[src/rtl/mem_arb_pkg.sv]
// Shared types and constants for the memory arbiter: sequencer states and the
// captured command layout.
package mem_arb_pkg;

    localparam int unsigned DEF_ADDR_W = 2;
    localparam int unsigned DEF_DATA_W = 8;
    // Wide enough to name any of up to 8 requesters.
    localparam int unsigned OWNER_W    = 3;

    typedef enum logic [1:0] {
        StIdle,
        StIssue,
        StRdWait,
        StResp
    } arb_state_e;

    typedef struct packed {
        logic                  write;
        logic [DEF_ADDR_W-1:0] addr;
        logic [DEF_DATA_W-1:0] wdata;
        logic [OWNER_W-1:0]    owner;
    } arb_cmd_t;

endpackage

[src/rtl/rr_arbiter.sv]
// Rotating-priority arbiter: combinational search from a pointer that advances
// past the winner only when the grant is consumed.
module rr_arbiter #(
    parameter int unsigned NUM_REQ = 2
) (
    input  logic                       clk,
    input  logic                       rst_n,
    input  logic [NUM_REQ-1:0]         req,
    input  logic                       update,
    output logic [NUM_REQ-1:0]         grant,
    output logic [$clog2(NUM_REQ)-1:0] grant_idx,
    output logic                       grant_any
);

    localparam int unsigned IDX_W = $clog2(NUM_REQ);
    localparam int unsigned CW    = IDX_W + 1;

    logic [IDX_W-1:0] ptr_q;
    logic [CW-1:0]    cand;
    logic             found;

    always_comb begin
        grant     = '0;
        grant_idx = '0;
        found     = 1'b0;
        cand      = '0;
        for (int i = 0; i < NUM_REQ; i++) begin
            cand = {1'b0, ptr_q} + CW'(i);
            if (cand >= CW'(NUM_REQ)) begin
                cand = cand - CW'(NUM_REQ);
            end
            if (!found && req[cand[IDX_W-1:0]]) begin
                found                   = 1'b1;
                grant[cand[IDX_W-1:0]]  = 1'b1;
                grant_idx               = cand[IDX_W-1:0];
            end
        end
    end

    assign grant_any = found;

    always_ff @(posedge clk or negedge rst_n) begin
        if (!rst_n) begin
            ptr_q <= '0;
        end else if (update) begin
            ptr_q <= (grant_idx == IDX_W'(NUM_REQ - 1)) ? '0 : grant_idx + 1'b1;
        end
    end

endmodule

[src/rtl/mem_arbiter.sv]
// Round-robin sequencer sharing a single-port memory between NUM_REQ requesters.
// One command is in flight at a time; read data returns to its owner.
module mem_arbiter
    import mem_arb_pkg::*;
#(
    parameter int unsigned NUM_REQ = 2,
    parameter int unsigned ADDR_W  = DEF_ADDR_W,
    parameter int unsigned DATA_W  = DEF_DATA_W
) (
    input  logic                      clk,
    input  logic                      rst_n,
    input  logic [NUM_REQ-1:0]        req_valid,
    input  logic [NUM_REQ-1:0]        req_write,
    input  logic [NUM_REQ*ADDR_W-1:0] req_addr,
    input  logic [NUM_REQ*DATA_W-1:0] req_wdata,
    output logic [NUM_REQ-1:0]        req_ready,
    output logic [NUM_REQ-1:0]        rsp_valid,
    output logic [DATA_W-1:0]         rsp_rdata,
    output logic                      mem_rst,
    output logic                      mem_wen,
    output logic                      mem_ren,
    output logic [ADDR_W-1:0]         mem_addr,
    output logic [DATA_W-1:0]         mem_wdata,
    input  logic [DATA_W-1:0]         mem_rdata
);

    localparam int unsigned IDX_W = $clog2(NUM_REQ);

    arb_state_e         state_q;
    arb_cmd_t           cmd_q;
    logic [NUM_REQ-1:0] grant;
    logic [IDX_W-1:0]   grant_idx;
    logic               grant_any;
    logic               ready_en;
    logic               handshake;

    // Grants are offered only while idle and after the memory has left reset.
    assign ready_en  = (state_q == StIdle) && !mem_rst;
    assign req_ready = ready_en ? grant : '0;
    assign handshake = ready_en && grant_any;

    rr_arbiter #(
        .NUM_REQ (NUM_REQ)
    ) u_rr_arbiter (
        .clk       (clk),
        .rst_n     (rst_n),
        .req       (req_valid),
        .update    (handshake),
        .grant     (grant),
        .grant_idx (grant_idx),
        .grant_any (grant_any)
    );

    always_ff @(posedge clk or negedge rst_n) begin
        if (!rst_n) begin
            mem_rst <= 1'b1;
        end else begin
            mem_rst <= 1'b0;
        end
    end

    // The capture register doubles as the memory address/data drivers, so both
    // hold their last value between commands.
    assign mem_addr  = cmd_q.addr;
    assign mem_wdata = cmd_q.wdata;

    always_ff @(posedge clk or negedge rst_n) begin
        if (!rst_n) begin
            state_q   <= StIdle;
            cmd_q     <= '0;
            mem_wen   <= 1'b0;
            mem_ren   <= 1'b0;
            rsp_valid <= '0;
            rsp_rdata <= '0;
        end else begin
            unique case (state_q)
                StIdle: begin
                    if (handshake) begin
                        cmd_q <= '{
                            write: req_write[grant_idx],
                            addr:  req_addr[grant_idx*ADDR_W +: ADDR_W],
                            wdata: req_wdata[grant_idx*DATA_W +: DATA_W],
                            owner: OWNER_W'(grant_idx)
                        };
                        mem_wen <= req_write[grant_idx];
                        mem_ren <= !req_write[grant_idx];
                        state_q <= StIssue;
                    end
                end
                StIssue: begin
                    mem_wen <= 1'b0;
                    mem_ren <= 1'b0;
                    state_q <= cmd_q.write ? StIdle : StRdWait;
                end
                StRdWait: begin
                    rsp_rdata <= mem_rdata;
                    rsp_valid <= NUM_REQ'(1) << cmd_q.owner;
                    state_q   <= StResp;
                end
                StResp: begin
                    rsp_valid <= '0;
                    state_q   <= StIdle;
                end
                default: state_q <= StIdle;
            endcase
        end
    end

endmodule

[config.mk]
export PLATFORM = asap7
export DESIGN_NAME = mem_arbiter
export DESIGN_NICKNAME = d
export VERILOG_FILES = /design/src/rtl/mem_arb_pkg.sv /design/src/rtl/rr_arbiter.sv /design/src/rtl/mem_arbiter.sv
export SDC_FILE = /design/constraint.sdc
export NUM_CORES = 1
export LEC_CHECK = 0
export BUFFER_PORTS_ARGS = -buffer_cell BUFx4_ASAP7_75t_R
export CORE_MARGIN = 1.5
export CORE_UTILIZATION = 54
export CORNER = BC
export DETAILED_ROUTE_END_ITERATION = 7
export GPL_TIMING_DRIVEN = 0
export PLACE_DENSITY = 0.86
export REMOVE_ABC_BUFFERS = 1
export SETUP_SLACK_MARGIN = 15.0
export SLEW_MARGIN = 15
export SYNTH_ARGS = -nofsm -noshare
export SYNTH_HDL_FRONTEND = slang
export SYNTH_SLANG_ARGS = --single-unit
export TNS_END_PERCENT = 100
[constraint.sdc]
# times in ps, capacitances in fF
create_clock -name clk -period 300 [get_ports clk]
set_input_delay 60 -clock clk [delete_from_list [all_inputs] [get_ports clk]]
set_output_delay 60 -clock clk [all_outputs]
set_load 0.5 [all_outputs]
; ---- Yosys cells after proc, flatten, opt, wreduce, memory -nomap -nowiden
; Cells that the tools add are included.
[word_totals]
register_bits = 28
output_inout_bits = 25
[op_classes]
n_eq_ne = 4
n_mux = 28
n_bitwise = 1
n_shift = 3
magnitude_cmp = 7
n_reduce_logical = 13
addsub = 4
[ops]
columns = cell, n
row1 = 1-bit two-way mux, 17
row2 = 16-bit by 5-bit indexed part select with 8-bit output, 1
row3 = 2-bit two-way mux, 5
row4 = 2-bit one-hot mux with 4 select lines, 1
row5 = "1-bit by 2-bit less-than comparator with 1-bit output, second input constant", 3
row6 = 1-bit logical AND, 5
row7 = "2-bit equality test, second input constant", 2
row8 = 1-bit one-hot mux with 2 select lines, 2
row9 = 2-bit one-hot mux with 2 select lines, 1
row10 = 2-bit AND reduction, 2
row11 = 2-bit nonzero test, 2
row12 = 4-bit by 3-bit indexed part select with 2-bit output, 1
row13 = 1-bit zero test, 3
row14 = "1-bit by 1-bit adder with 2-bit output, second input constant", 1
row15 = 1-bit demux with 1-bit select, 2
row16 = "2-bit by 1-bit equality test with 1-bit output, second input constant", 1
row17 = "1-bit greater-or-equal comparator, second input constant", 2
row18 = "1-bit by 2-bit greater-or-equal comparator with 1-bit output, second input constant", 1
row19 = "2-bit greater-or-equal comparator, second input constant", 1
row20 = 2-bit zero test, 1
row21 = "2-bit inequality test, second input constant", 1
row22 = 2-bit bitwise OR, 1
row23 = "1-bit by 1-bit << shifter with 2-bit output, first input constant", 1
row24 = "1-bit subtractor, second input constant", 2
row25 = "1-bit adder, second input constant", 1

; ---- Depth between registers and ports, before layout
; Gate-level depths: netlist of the first run.
[depth]
word_depth = 13
depth_mapped = 6
mapped_depth_nobuf = 4

; ---- Hierarchy
; Synthesis of the first run repeated with hierarchy kept, for this count alone.
[hier_totals]
hier_cells = 163
hier_area_um2 = 21.447
[by_module_without_submodules]
columns = mod, cells_per_inst, area_each_um2, n_inst
row1 = mem_arbiter, 152, 20.120, 1
row2 = rr_arbiter, 11, 1.327, 1

; ---- Worst setup path before layout of the first run
; OpenSTA, ideal clock, no wires.
[synth_path]
path_kind = input to output
start = input req_valid[1]
end = output req_ready[1]
path_slack_ps = 124.9
cell_stages = 3
t_arrival_ps = 115.1
cell_sequence = BUFx2 -> AND3x1 -> BUFx3
[synth_between]
elab_chain_len = 7
word_cells_on_any_way = 11
cone_classes = 8 x mux / 1 x bitwise / 2 x reduce/logical
[synth_rtl]
columns = item, line_no
row1 = "start, declared", mem_arbiter.sv:12  ; input logic [NUM_REQ-1:0] req_valid,
row2 = 1-bit two-way mux (not written as such) (2 in series), rr_arbiter.sv:32  ; if (!found && req[cand[IDX_W-1:0]]) begin
row3 = 1-bit two-way mux, rr_arbiter.sv:32
row4 = 1-bit zero test, rr_arbiter.sv:32
row5 = 1-bit logical AND, rr_arbiter.sv:32
row6 = 2-bit two-way mux (*), rr_arbiter.sv:32
row7 = 2-bit two-way mux (*), mem_arbiter.sv:39  ; assign req_ready = ready_en ? grant : '0;
row8 = "end, declared", mem_arbiter.sv:16  ; output logic [NUM_REQ-1:0] req_ready,
; Every way passes the cells marked *; elsewhere a longest branch is shown, timed or not. The select of a mux whose other input is x is not followed.

; ---- Worst setup path in the final report of the first run
[layout_path]
start = register state_q[1]
end = output req_ready[1]
[layout_between]
elab_chain_len = 3
[layout_rtl]
columns = item, line_no
row1 = "start, declared", mem_arbiter.sv:29  ; arb_state_e state_q;
row2 = "start signal, assigned", mem_arbiter.sv:69  ; state_q <= StIdle;
row3 = "start signal, assigned", mem_arbiter.sv:87  ; state_q <= StIssue;
row4 = "start signal, assigned", mem_arbiter.sv:93  ; state_q <= cmd_q.write ? StIdle : StRdWait;
row5 = 2-bit zero test, mem_arbiter.sv:38  ; assign ready_en = (state_q == StIdle) && !mem_rst;
row6 = 1-bit logical AND, mem_arbiter.sv:38
row7 = 2-bit two-way mux, mem_arbiter.sv:39
; No other way between the ends.

==> results of run 1 <==
routing by layer:
| metal | part of all wire (%) | vias up |
|---|---|---|
| M1 | - | 553 |
| M2 | 33 | 769 |
| M3 | 50 | 111 |
| M4 | 12 | 31 |
| M5 | 4.7 | 0 |
| M6 | 0 | 0 |
| M7 | 0 | - |
flip-flops by register name, indices dropped and copies added, names as in the netlist:
signal	flops
mem_wdata	8
mem_rst	1
u_rr_arbiter.ptr_q	1
mem_wen	1
mem_addr	2
mem_ren	1
rsp_rdata	8
state_q	2
rsp_valid	2
cmd_q	2
kinds of logic (layout without fill, tap and decap cells):
logic type | count (synthesis) | count (layout) | synth area share (%)
simple gates | 25 | 25 | 10.77
other cells | 2 | 29 | 0.4280
buf+inv | 46 | 90 | 13.55
compound gates | 38 | 38 | 23.32
flops | 28 | 28 | 51.93
placed cells by master, fill, tap and decap left out:
master       instances
OR2x2                1
OR3x1                1
BUFx4               58
TIEHIx1             28
INVx1               28
NOR2x1               7
BUFx8                1
OAI22x1              1
AO222x2              4
AND2x2               2
AND3x2               1
OAI21x1              2
AO211x2              1
OA211x2              1
OA21x2               3
AND3x1              11
TIELOx1              1
AOI211x1             6
BUFx2                3
AOI21x1              8
DFFASRHQNx1         28
NAND2x1              2
AO21x1              12
worst paths after layout:
| check | startpoint | end | slack (ps) | cells past startpoint |
|---|---|---|---|---|
| max | state_q[1] | req_ready[1] | 50 | 3 |
| min | rst_n | rsp_rdata[1] | 25 | 1 |
| max reg2reg | state_q[1] | mem_wdata[6] | 92 | 3 |
| min reg2reg | mem_ren | mem_ren | 39 | 1 |
| max in group asynchronous | rst_n | mem_rst | 242 | 1 |
| min in group clk | mem_rdata[0] | rsp_rdata[0] | 37 | 2 |
worst register-to-register path, delay by kind of cell (launching register included):
| kind | cells | stage delay [ps] |
|---|---|---|
| AOI/OAI and AO/OA | 2 | 108 |
| DFF | 1 | 65 |
| and+or+nand+nor | 1 | 32 |
Yosys cell counts:
library cell / number
AND3x2: 1
INVx1: 28
AOI21x1: 8
OR2x2: 1
NAND2x1: 2
BUFx2: 12
NOR2x1: 7
OAI22x1: 1
DFFASRHQNx1: 28
OA21x2: 3
AO21x1: 12
BUFx6f: 2
BUFx3: 3
AOI211x1: 6
AND2x2: 2
BUFx4f: 1
TIEHIx1: 1
AND3x1: 11
OA211x2: 1
OR3x1: 1
OAI21x1: 2
TIELOx1: 1
AO211x2: 1
AO222x2: 4
report_power, final:
part	switching (mW)	leakage (nW)	internal, mW
Clock	0.0406	0.283	0.0288
Combinational	0.125	8.80	0.185
Sequential	0.0492	3.24	0.231
Total	0.215	12.3	0.445
cell type report:
| cell class | instances | area [µm²] | share of cell area (%) |
|---|---|---|---|
| tap | 44 | 1.283 | 4.636 |
| multi-input combinational | 63 | 6.969 | 25.18 |
| timing repair buffer | 58 | 5.919 | 21.39 |
| clock buffer | 4 | 0.3937 | 1.423 |
| tie | 29 | 1.268 | 4.584 |
| sequential | 28 | 10.61 | 38.36 |
| inverter | 28 | 1.225 | 4.426 |
stage by stage:
step	hold slack (ps)	cells
finish	25.05	254
global route	24.26	254
global placement	38.02	250
floorplan	34.21	148
detailed placement	38.17	250
CTS	26.64	254
==> impl_metrics.tcl, run 1 <==
set metrics [dict create \
    crit_required_ps 240 \
    worst_slack_ps 50.36 \
    final_max_slew_viol_count 0 \
    critPathSlowestCell "DFFASRHQNx1" \
    ys_top_cells_by_area "DFFASRHQNx1, INVx1, AO21x1" \
    dpl_worst_slack_ps 75.35 \
    hp-class "primary input to asynchronous set/reset pin" \
    max_slew_margin_pct 54.13 \
    nNetsFinal 245 \
    antenna_cells_inserted 0 \
    ir_drop_mv 6.350 \
    timing.critical_path.fanout_max 8 \
    die-width_um 9.152 \
    dr_vias 1464 \
    worstMarginPinSlew_ps 146.8 \
    cp-start-kind "flip-flop" \
    yosysWarningCount 1 \
    use_m2_pct 12.50 \
    post-layout-total-power_uw 660.0 \
    final-setup-viol-count 0 \
    timing.critical_path.max_delay_family "flip-flops" \
    via_count_of_the_first_global_routing_pass 1456 \
    post_dp_cell_area_um2 27.28 \
    flop_and_latch_count_out_of_synthesis 28 \
    final.setup_skew_ps 3.512 \
    post-route-util_pct 76.35 \
    cts_sink_cnt 28 \
    timing_worst_setup_path_type "flip-flop to primary output" \
    worstPathCellList "AND3x2, AND3x1, BUFx4" \
    grt_start_max_net_pins 29 \
    post_synth_num_cell_types 24 \
    grt_pass1_wl_um 697 \
    std_cell_rows 22 \
    ant_nets 0 \
    tns_ps 0 \
    core_area_um2 36.25 \
    post-route-drc-count 0 \
    wl_m2_um 142 \
    die_height_um 9.152 \
    unrepaired_setup_endpoints_after_global_routing "no" \
    design.portCount 59 \
    postCtsHoldBufs 0 \
    syn2layout_area_growth_pct 35.38 \
    crit_buf_inv 1 \
    m3WireLength_um 215 \
    globalRoute.totalOverflow 0 \
    drt-wirelength-per-cell_um 1.693 \
    post_synth.cell_area_avg_um2 0.1471 \
    drt_iter0_markers 36 \
    globalplace.congestion 0.5093 \
    global_route.usage.m3_pct 12.85 \
    cp_slowest_stage_delay_ps 65 \
    timing.final.crit_share_pct 83.21 \
    cts_setup_buffers 0 \
    detailedRoute.firstPassIterationCount 2 \
    seq_total_area_yosys_pct 51.93 \
    synth_area_um2 20.44 \
    dr_wl_m4_um 50 \
    drv_cap 0 \
    cts_tree "built" \
    achievable-frequency_ghz 4.006 \
    max-clock-path-buffers 2 \
    power.static_leakage_nw 12.32 \
    globalRoute.busiestLayer "M3" \
    end_kind "primary output" \
    layout.cell_area.non_filler_um2 27.67 \
    ctsHtreeMaxLevel 1 \
    grt_util_m4_pct 3.140 \
    clock_insertion_delay_at_the_later_pin_of_the_skew_report_ps 37 \
    drt-total-wl_um 430 \
    power_density_mw_per_mm2 23850 \
    initial_utilization_pct 56.40 \
    post_syn_instances 139 \
    final.fill_count 186 \
    ctsRootBufferMaster "BUFx2" \
    drive_gt1_share_pct 35.71 \
    dpl.hpwl_um 359.4 \
    numCtsBuffers 3 \
    io_buffer_count 58 \
    status "finished clean" \
    timing.final.hold_violations 0 \
    period_minus_slack_ps 249.6 \
    worst_ep_arrival_time_ps 190 \
    total_die_area_um2 83.76 \
    cts_resized 0 \
    fraction_of_synthesized_cell_area_taken_by_the_top_area_cell_type_pct 51.93 \
    clk_pin_slew_worst_paths_ps 34 \
    grtUsageTotal_pct 6.265 \
    drt-vias-per-instance 5.764 \
    netlist.top_cell.by_area "DFFASRHQNx1" \
]
(Power assumes the default switching activity.)
==> run 2: changes to the inputs <==
--- a/config.mk
+++ b/config.mk
@@ -5,13 +5,14 @@
 export SDC_FILE = /design/constraint.sdc
 export NUM_CORES = 1
 export LEC_CHECK = 0
+export ABC_AREA = 1
 export BUFFER_PORTS_ARGS = -buffer_cell BUFx4_ASAP7_75t_R
 export CORE_MARGIN = 1.5
-export CORE_UTILIZATION = 54
+export CORE_UTILIZATION = 53
 export CORNER = BC
 export DETAILED_ROUTE_END_ITERATION = 7
 export GPL_TIMING_DRIVEN = 0
-export PLACE_DENSITY = 0.86
+export PLACE_DENSITY = 0.81
 export REMOVE_ABC_BUFFERS = 1
 export SETUP_SLACK_MARGIN = 15.0
 export SLEW_MARGIN = 15
==> constraint.sdc (replaced) <==
# times in ps, capacitances in fF
create_clock -name clk -period 260 [get_ports clk]
set_input_delay 52 -clock clk [delete_from_list [all_inputs] [get_ports clk]]
set_output_delay 52 -clock clk [all_outputs]
set_load 0.5 [all_outputs]
==> impl_metrics.tcl, run 2 <==
set metrics [dict create \
    yosys_most_used_dff "DFFASRHQNx1" \
    swShare_pct 38.36 \
    grtUsageTotal_pct 6.208 \
    ys_top_cells_by_area "DFFASRHQNx1, OAI21x1, INVx1" \
    ctsRootBufferMaster "BUFx2" \
    worst_slack_ps 23.36 \
    syn2layout_area_growth_pct 29.51 \
    cp-start-kind "flip-flop" \
    hp-class "primary input to asynchronous set/reset pin" \
    timing.final.crit_share_pct 91.02 \
    ir_drop_mv 5.213 \
    cts_tree "built" \
    yosysWarningCount 1 \
    post-synth-top-count-cell "INVx1" \
    via_count_of_the_first_global_routing_pass 1756 \
    power_density_mw_per_mm2 24970 \
    grt_pass1_wl_um 824 \
    cp_slowest_stage_delay_ps 61 \
    io_buffer_count 58 \
    synth_commonest_cells "INVx1, DFFASRHQNx1, OAI21x1, BUFx2, AOI21x1" \
    dpl.hpwl_um 385.4 \
    post-route-drc-count 0 \
    ctsHtreeMaxLevel 1 \
    postCtsHoldBufs 0 \
    max_slew_margin_pct 74.85 \
    final_max_slew_viol_count 0 \
    drt-vias-per-instance 5.725 \
    final.setup_skew_ps 4.117 \
    ant_nets 0 \
    tns_ps 0 \
    cts_sink_cnt 28 \
    final-setup-viol-count 0 \
    dpl_worst_slack_ps -35.78 \
    cell_internal_power_dissipation_uw 526.9 \
    antenna_cells_inserted 0 \
    timing.final.hold_violations 0 \
    drt_iter0_markers 32 \
    critPathSlowestCell "DFFASRHQNx1" \
    unrepaired_setup_endpoints_after_global_routing "no" \
    std_cell_rows 25 \
    numCtsBuffers 3 \
    routed.top_layer "M5" \
    crit_required_ps 208 \
    drt-total-wl_um 508 \
    worst_ep_arrival_time_ps 185 \
    layout_common_cells "BUFx4, INVx1, OAI21x1, DFFASRHQNx1, TIEHIx1" \
    power.static_leakage_nw 15.25 \
    drt-wirelength-per-cell_um 1.568 \
    post_syn_instances 200 \
    post_synth.cell_area_avg_um2 0.1322 \
    drive_gt1_share_pct 30.66 \
    drv_cap 0 \
    dr_vias 1855 \
    layout_commonest_cell "BUFx4" \
    nNetsFinal 309 \
    core_area_um2 47.39 \
    die-width_um 10.06 \
    post_synth_num_cell_types 23 \
    worstMarginPinSlew_ps 80.47 \
    m3WireLength_um 242 \
    post_layout_nonfiller_instances 324 \
    dpl.cell_count 314 \
    design.portCount 59 \
    clock_insertion_delay_at_the_later_pin_of_the_skew_report_ps 38 \
    share_seq_of_total_power_pct 34.1 \
    fraction_of_synthesized_cell_area_taken_by_the_top_area_cell_type_pct 40.15 \
    end_kind "primary output" \
    die_height_um 10.06 \
    total_die_area_um2 101.2 \
    async_reset_ff_share_pct 100.0 \
    max-clock-path-buffers 2 \
    globalplace.congestion 0.4945 \
    flop_and_latch_count_out_of_synthesis 28 \
    netlist.top_cell.by_area "DFFASRHQNx1" \
    timing.critical_path.fanout_max 14 \
    wl_m2_um 179 \
    power.combinational.fraction_pct 56.5 \
    timing_worst_setup_path_type "flip-flop to primary output" \
    synth_area_um2 26.43 \
    dr_wl_m4_um 68 \
    initial_utilization_pct 55.79 \
    achievable-frequency_ghz 4.226 \
    share_clk_of_total_power_pct 9.4 \
    grt_start_max_net_pins 29 \
    finalHoldWorstSlack_ps 16.88 \
    switching_power_uw 327.9 \
    clk_pin_slew_worst_paths_ps 35 \
    worstPathCellList "NAND3x2, BUFx3, NOR2x1, BUFx4" \
    seq_total_area_yosys_pct 40.15 \
    status "finished clean" \
    globalRoute.totalOverflow 0 \
    detailedRoute.firstPassIterationCount 2 \
    period_minus_slack_ps 236.6 \
]
## run 2: routing by layer
layer  vias to the layer above  global-route usage (%)
M1                         729                       -
M2                         993                   13.74
M3                         113                   11.98
M4                          20                   3.263
M5                           0                   1.293
M6                           0                       0
M7                           -                       0
## run 2: worst paths after layout
check / slack [ps] / startpoint / to / cells past startpoint
max in group asynchronous: 212 / rst_n / mem_rst / 1
worst max register to register: 65 / state_q[1] / rsp_rdata[3] / 5
min in group clk: 35 / req_write[0] / mem_ren / 4
worst min-delay path: 17 / rst_n / rsp_valid[0] / 1
worst min register to register: 44 / cmd_q[0] / rsp_valid[0] / 1
worst max-delay path: 23 / mem_rst / req_ready[1] / 4
## run 2: power by group through the flow
stage | combinational, mW | sequential [mW] | clock (mW)
2_1_floorplan | 0.279 | 0.315 | 0
3_3_place_gp | 0.435 | 0.320 | 0
3_5_place_dp | 0.439 | 0.322 | 0
4_1_cts | 0.487 | 0.292 | 0.0816
5_1_grt | 0.508 | 0.296 | 0.0854
6_report | 0.483 | 0.291 | 0.0805
## run 2: what timing repair did
item / in CTS / in global routing
setup buffers: 6 / 0
pin swaps: 3 / 0
gates resized for setup: 3 / 3
setup endpoints to repair: 2 / 1
## run 2: logic make-up (layout without fill, tap and decap cells)
kind of cell | count (synthesis) | count (layout) | synth area share [%]
flops | 28 | 28 | 40.15
simple gates | 31 | 31 | 13.24
compound gates | 65 | 65 | 30.39
other cells | 2 | 29 | 0.3309
buf+inv | 74 | 121 | 15.89
## run 2: worst max-delay path, delay by kind of cell (launching register included)
family | cells | cell delay, ps
buf+inv | 2 | 51
flops | 1 | 61
simple gates | 2 | 33
## run 2: through the flow
step	area, µm²	util [%]	total power, mW
after detailed placement	33.18	70.03	0.7609
final	34.23	72.25	0.8548
after global placement	33.18	70.03	0.7557
after global routing	34.23	72.25	0.8887
after CTS	34.19	72.15	0.8606
after floorplan	25.81	-	0.5937
## run 2: final cells by class
type | instances | area [µm²]
sequential | 28 | 10.61
tie | 29 | 1.268
clock buffer | 4 | 0.3937
inverter | 53 | 2.449
multi-input combinational | 96 | 11.59
fill | 278 | 13.15
timing repair buffer | 64 | 6.459
tap | 50 | 1.458
==> run 3: changes to the inputs <==
--- a/config.mk
+++ b/config.mk
@@ -8,11 +8,10 @@
 export ABC_AREA = 1
 export BUFFER_PORTS_ARGS = -buffer_cell BUFx4_ASAP7_75t_R
 export CORE_MARGIN = 1.5
-export CORE_UTILIZATION = 53
+export CORE_UTILIZATION = 25
 export CORNER = BC
 export DETAILED_ROUTE_END_ITERATION = 7
 export GPL_TIMING_DRIVEN = 0
-export PLACE_DENSITY = 0.81
 export REMOVE_ABC_BUFFERS = 1
 export SETUP_SLACK_MARGIN = 15.0
 export SLEW_MARGIN = 15
==> impl_metrics.tcl, run 3 (synthesis gave the netlist of run 2 again) <==
set metrics [dict create \
    ctsHtreeMaxLevel 1 \
    worstMarginPinSlew_ps 78.59 \
    crit-reg2reg-launch "state_q[1]" \
    timing.critical_path.max_delay_family "flip-flops" \
    die-width_um 13.28 \
    worst_ep_arrival_time_ps 180 \
    drt-wirelength-per-cell_um 1.643 \
    detailedRoute.firstPassIterationCount 2 \
    sequential_cell_area_um2 10.61 \
    critPathSlowestCell "DFFASRHQNx1" \
    hp-class "primary input to asynchronous set/reset pin" \
    grt_pass1_wl_um 933 \
    critPathLaunch "state_q[1]" \
    unrepaired_setup_endpoints_after_global_routing "no" \
    max-clock-path-buffers 2 \
    final_max_slew_viol_count 0 \
    cell_internal_power_dissipation_uw 513.4 \
    status "finished clean" \
    post-route-drc-count 0 \
    clk_pin_slew_worst_paths_ps 36 \
    dr_wl_m4_um 71 \
    final-setup-viol-count 0 \
    power.static_leakage_nw 15.30 \
    achievable-frequency_ghz 4.319 \
    core_area_um2 102.5 \
    ant_nets 0 \
    postCtsHoldBufs 0 \
    worstPathCellList "NAND3x2, BUFx4f, NOR2x1, BUFx4" \
    grt_start_max_net_pins 29 \
    cts_tree "built" \
    clock_insertion_delay_at_the_later_pin_of_the_skew_report_ps 39 \
    dpl.hpwl_um 436.9 \
    m3WireLength_um 241 \
    design.portCount 59 \
    drv_cap 0 \
    drive_gt1_share_pct 31.16 \
    grtUsageTotal_pct 4.055 \
    switching_power_uw 333.1 \
    total_die_area_um2 176.4 \
    cts_sink_cnt 28 \
    share_seq_of_total_power_pct 34.3 \
    timing.critical_path.fanout_max 14 \
    crit_buf_inv 2 \
    power_density_mw_per_mm2 24170 \
    io_buffer_count 58 \
    ir_drop_mv 6.469 \
    period_minus_slack_ps 231.5 \
    globalplace.congestion 0.5003 \
    via_count_of_the_first_global_routing_pass 1782 \
    final.fill_count 521 \
    power.combinational.fraction_pct 57.4 \
    dr_vias 1829 \
    layout_commonest_cell "BUFx4" \
    crit_required_ps 208 \
    initial_utilization_pct 25.79 \
    swShare_pct 39.35 \
    cp-start-kind "flip-flop" \
    drt-vias-per-instance 5.226 \
    std_cell_rows 37 \
    routed.top_layer "M5" \
    ctsRootBufferMaster "BUFx2" \
    cp_slowest_stage_delay_ps 57 \
    share_clk_of_total_power_pct 8.2 \
    post-route-util_pct 34.17 \
    max_slew_margin_pct 75.44 \
    numCtsBuffers 3 \
    nNetsFinal 311 \
    wl_m2_um 243 \
    final.setup_skew_ps 4.393 \
    globalRoute.totalOverflow 0 \
    die_height_um 13.28 \
    drt_iter0_markers 27 \
    finalHoldWorstSlack_ps 15.97 \
    antenna_cells_inserted 0 \
    syn2layout_area_growth_pct 32.49 \
    timing_worst_setup_path_type "flip-flop to primary output" \
    end_kind "primary output" \
    drt-total-wl_um 575 \
    multi_input_area_um2 11.59 \
    timing.final.hold_violations 0 \
    layout_common_cells "BUFx4, INVx1, OAI21x1, DFFASRHQNx1, TIEHIx1" \
    timing.final.crit_share_pct 89.06 \
]
-- run 3: power by group through the flow --
stage / clock, mW / sequential, mW / combinational, mW
6_report: 0.0696 / 0.291 / 0.486
5_1_grt: 0.0759 / 0.294 / 0.516
4_1_cts: 0.0719 / 0.291 / 0.492
3_5_place_dp: 0 / 0.321 / 0.445
3_3_place_gp: 0 / 0.321 / 0.441
2_1_floorplan: 0 / 0.315 / 0.279
-- run 3: per-layer routing --
layer	global-route usage (%)	vias up
M3	6.976	95
M5	0.7976	0
M1	-	733
M2	9.600	982
M7	0	-
M4	2.662	19
M6	0	0
-- run 3: path summary, 6_finish.rpt --
check                          endpoint  slack, ps  cells past startpoint
hold / removal             rsp_valid[1]         16                      1
setup / recovery           req_ready[1]         28                      4
setup reg to reg           rsp_rdata[2]         66                      5
hold reg to reg            rsp_valid[0]         43                      1
min in group clk                mem_ren         33                      4
max in group asynchronous       mem_rst        215                      1
-- run 3: what timing repair did --
| action | CTS | global route |
|---|---|---|
| setup endpoints to repair | 2 | 2 |
| pin swaps | 3 | 1 |
| setup buffers | 6 | 2 |
| gates resized for setup | 2 | 4 |
-- run 3: cell type report --
type	instances	area share, %
tie cells	29	3.622
multi-input cells	96	33.10
clock inverters	1	0.2082
flip-flops and latches	28	30.31
repair buffers	66	18.98
inverters	53	6.994
clock buffers	3	0.6245
well taps	74	6.162
-- run 3: through the flow --
| step | std cells | power, mW | setup WS [ps] | area, µm² | TNS, ps |
|---|---|---|---|---|---|
| finish | 350 | 0.8465 | 28.45 | 35.02 | 0 |
| CTS | 348 | 0.8552 | 10.88 | 34.77 | 0 |
| detailed placement | 338 | 0.7660 | -41.86 | 33.88 | -51.63 |
| global route | 350 | 0.8863 | 18.50 | 35.02 | 0 |
| global placement | 338 | 0.7616 | -41.16 | 33.88 | -49.69 |
| floorplan | 206 | 0.5937 | 9.749 | 25.81 | 0 |
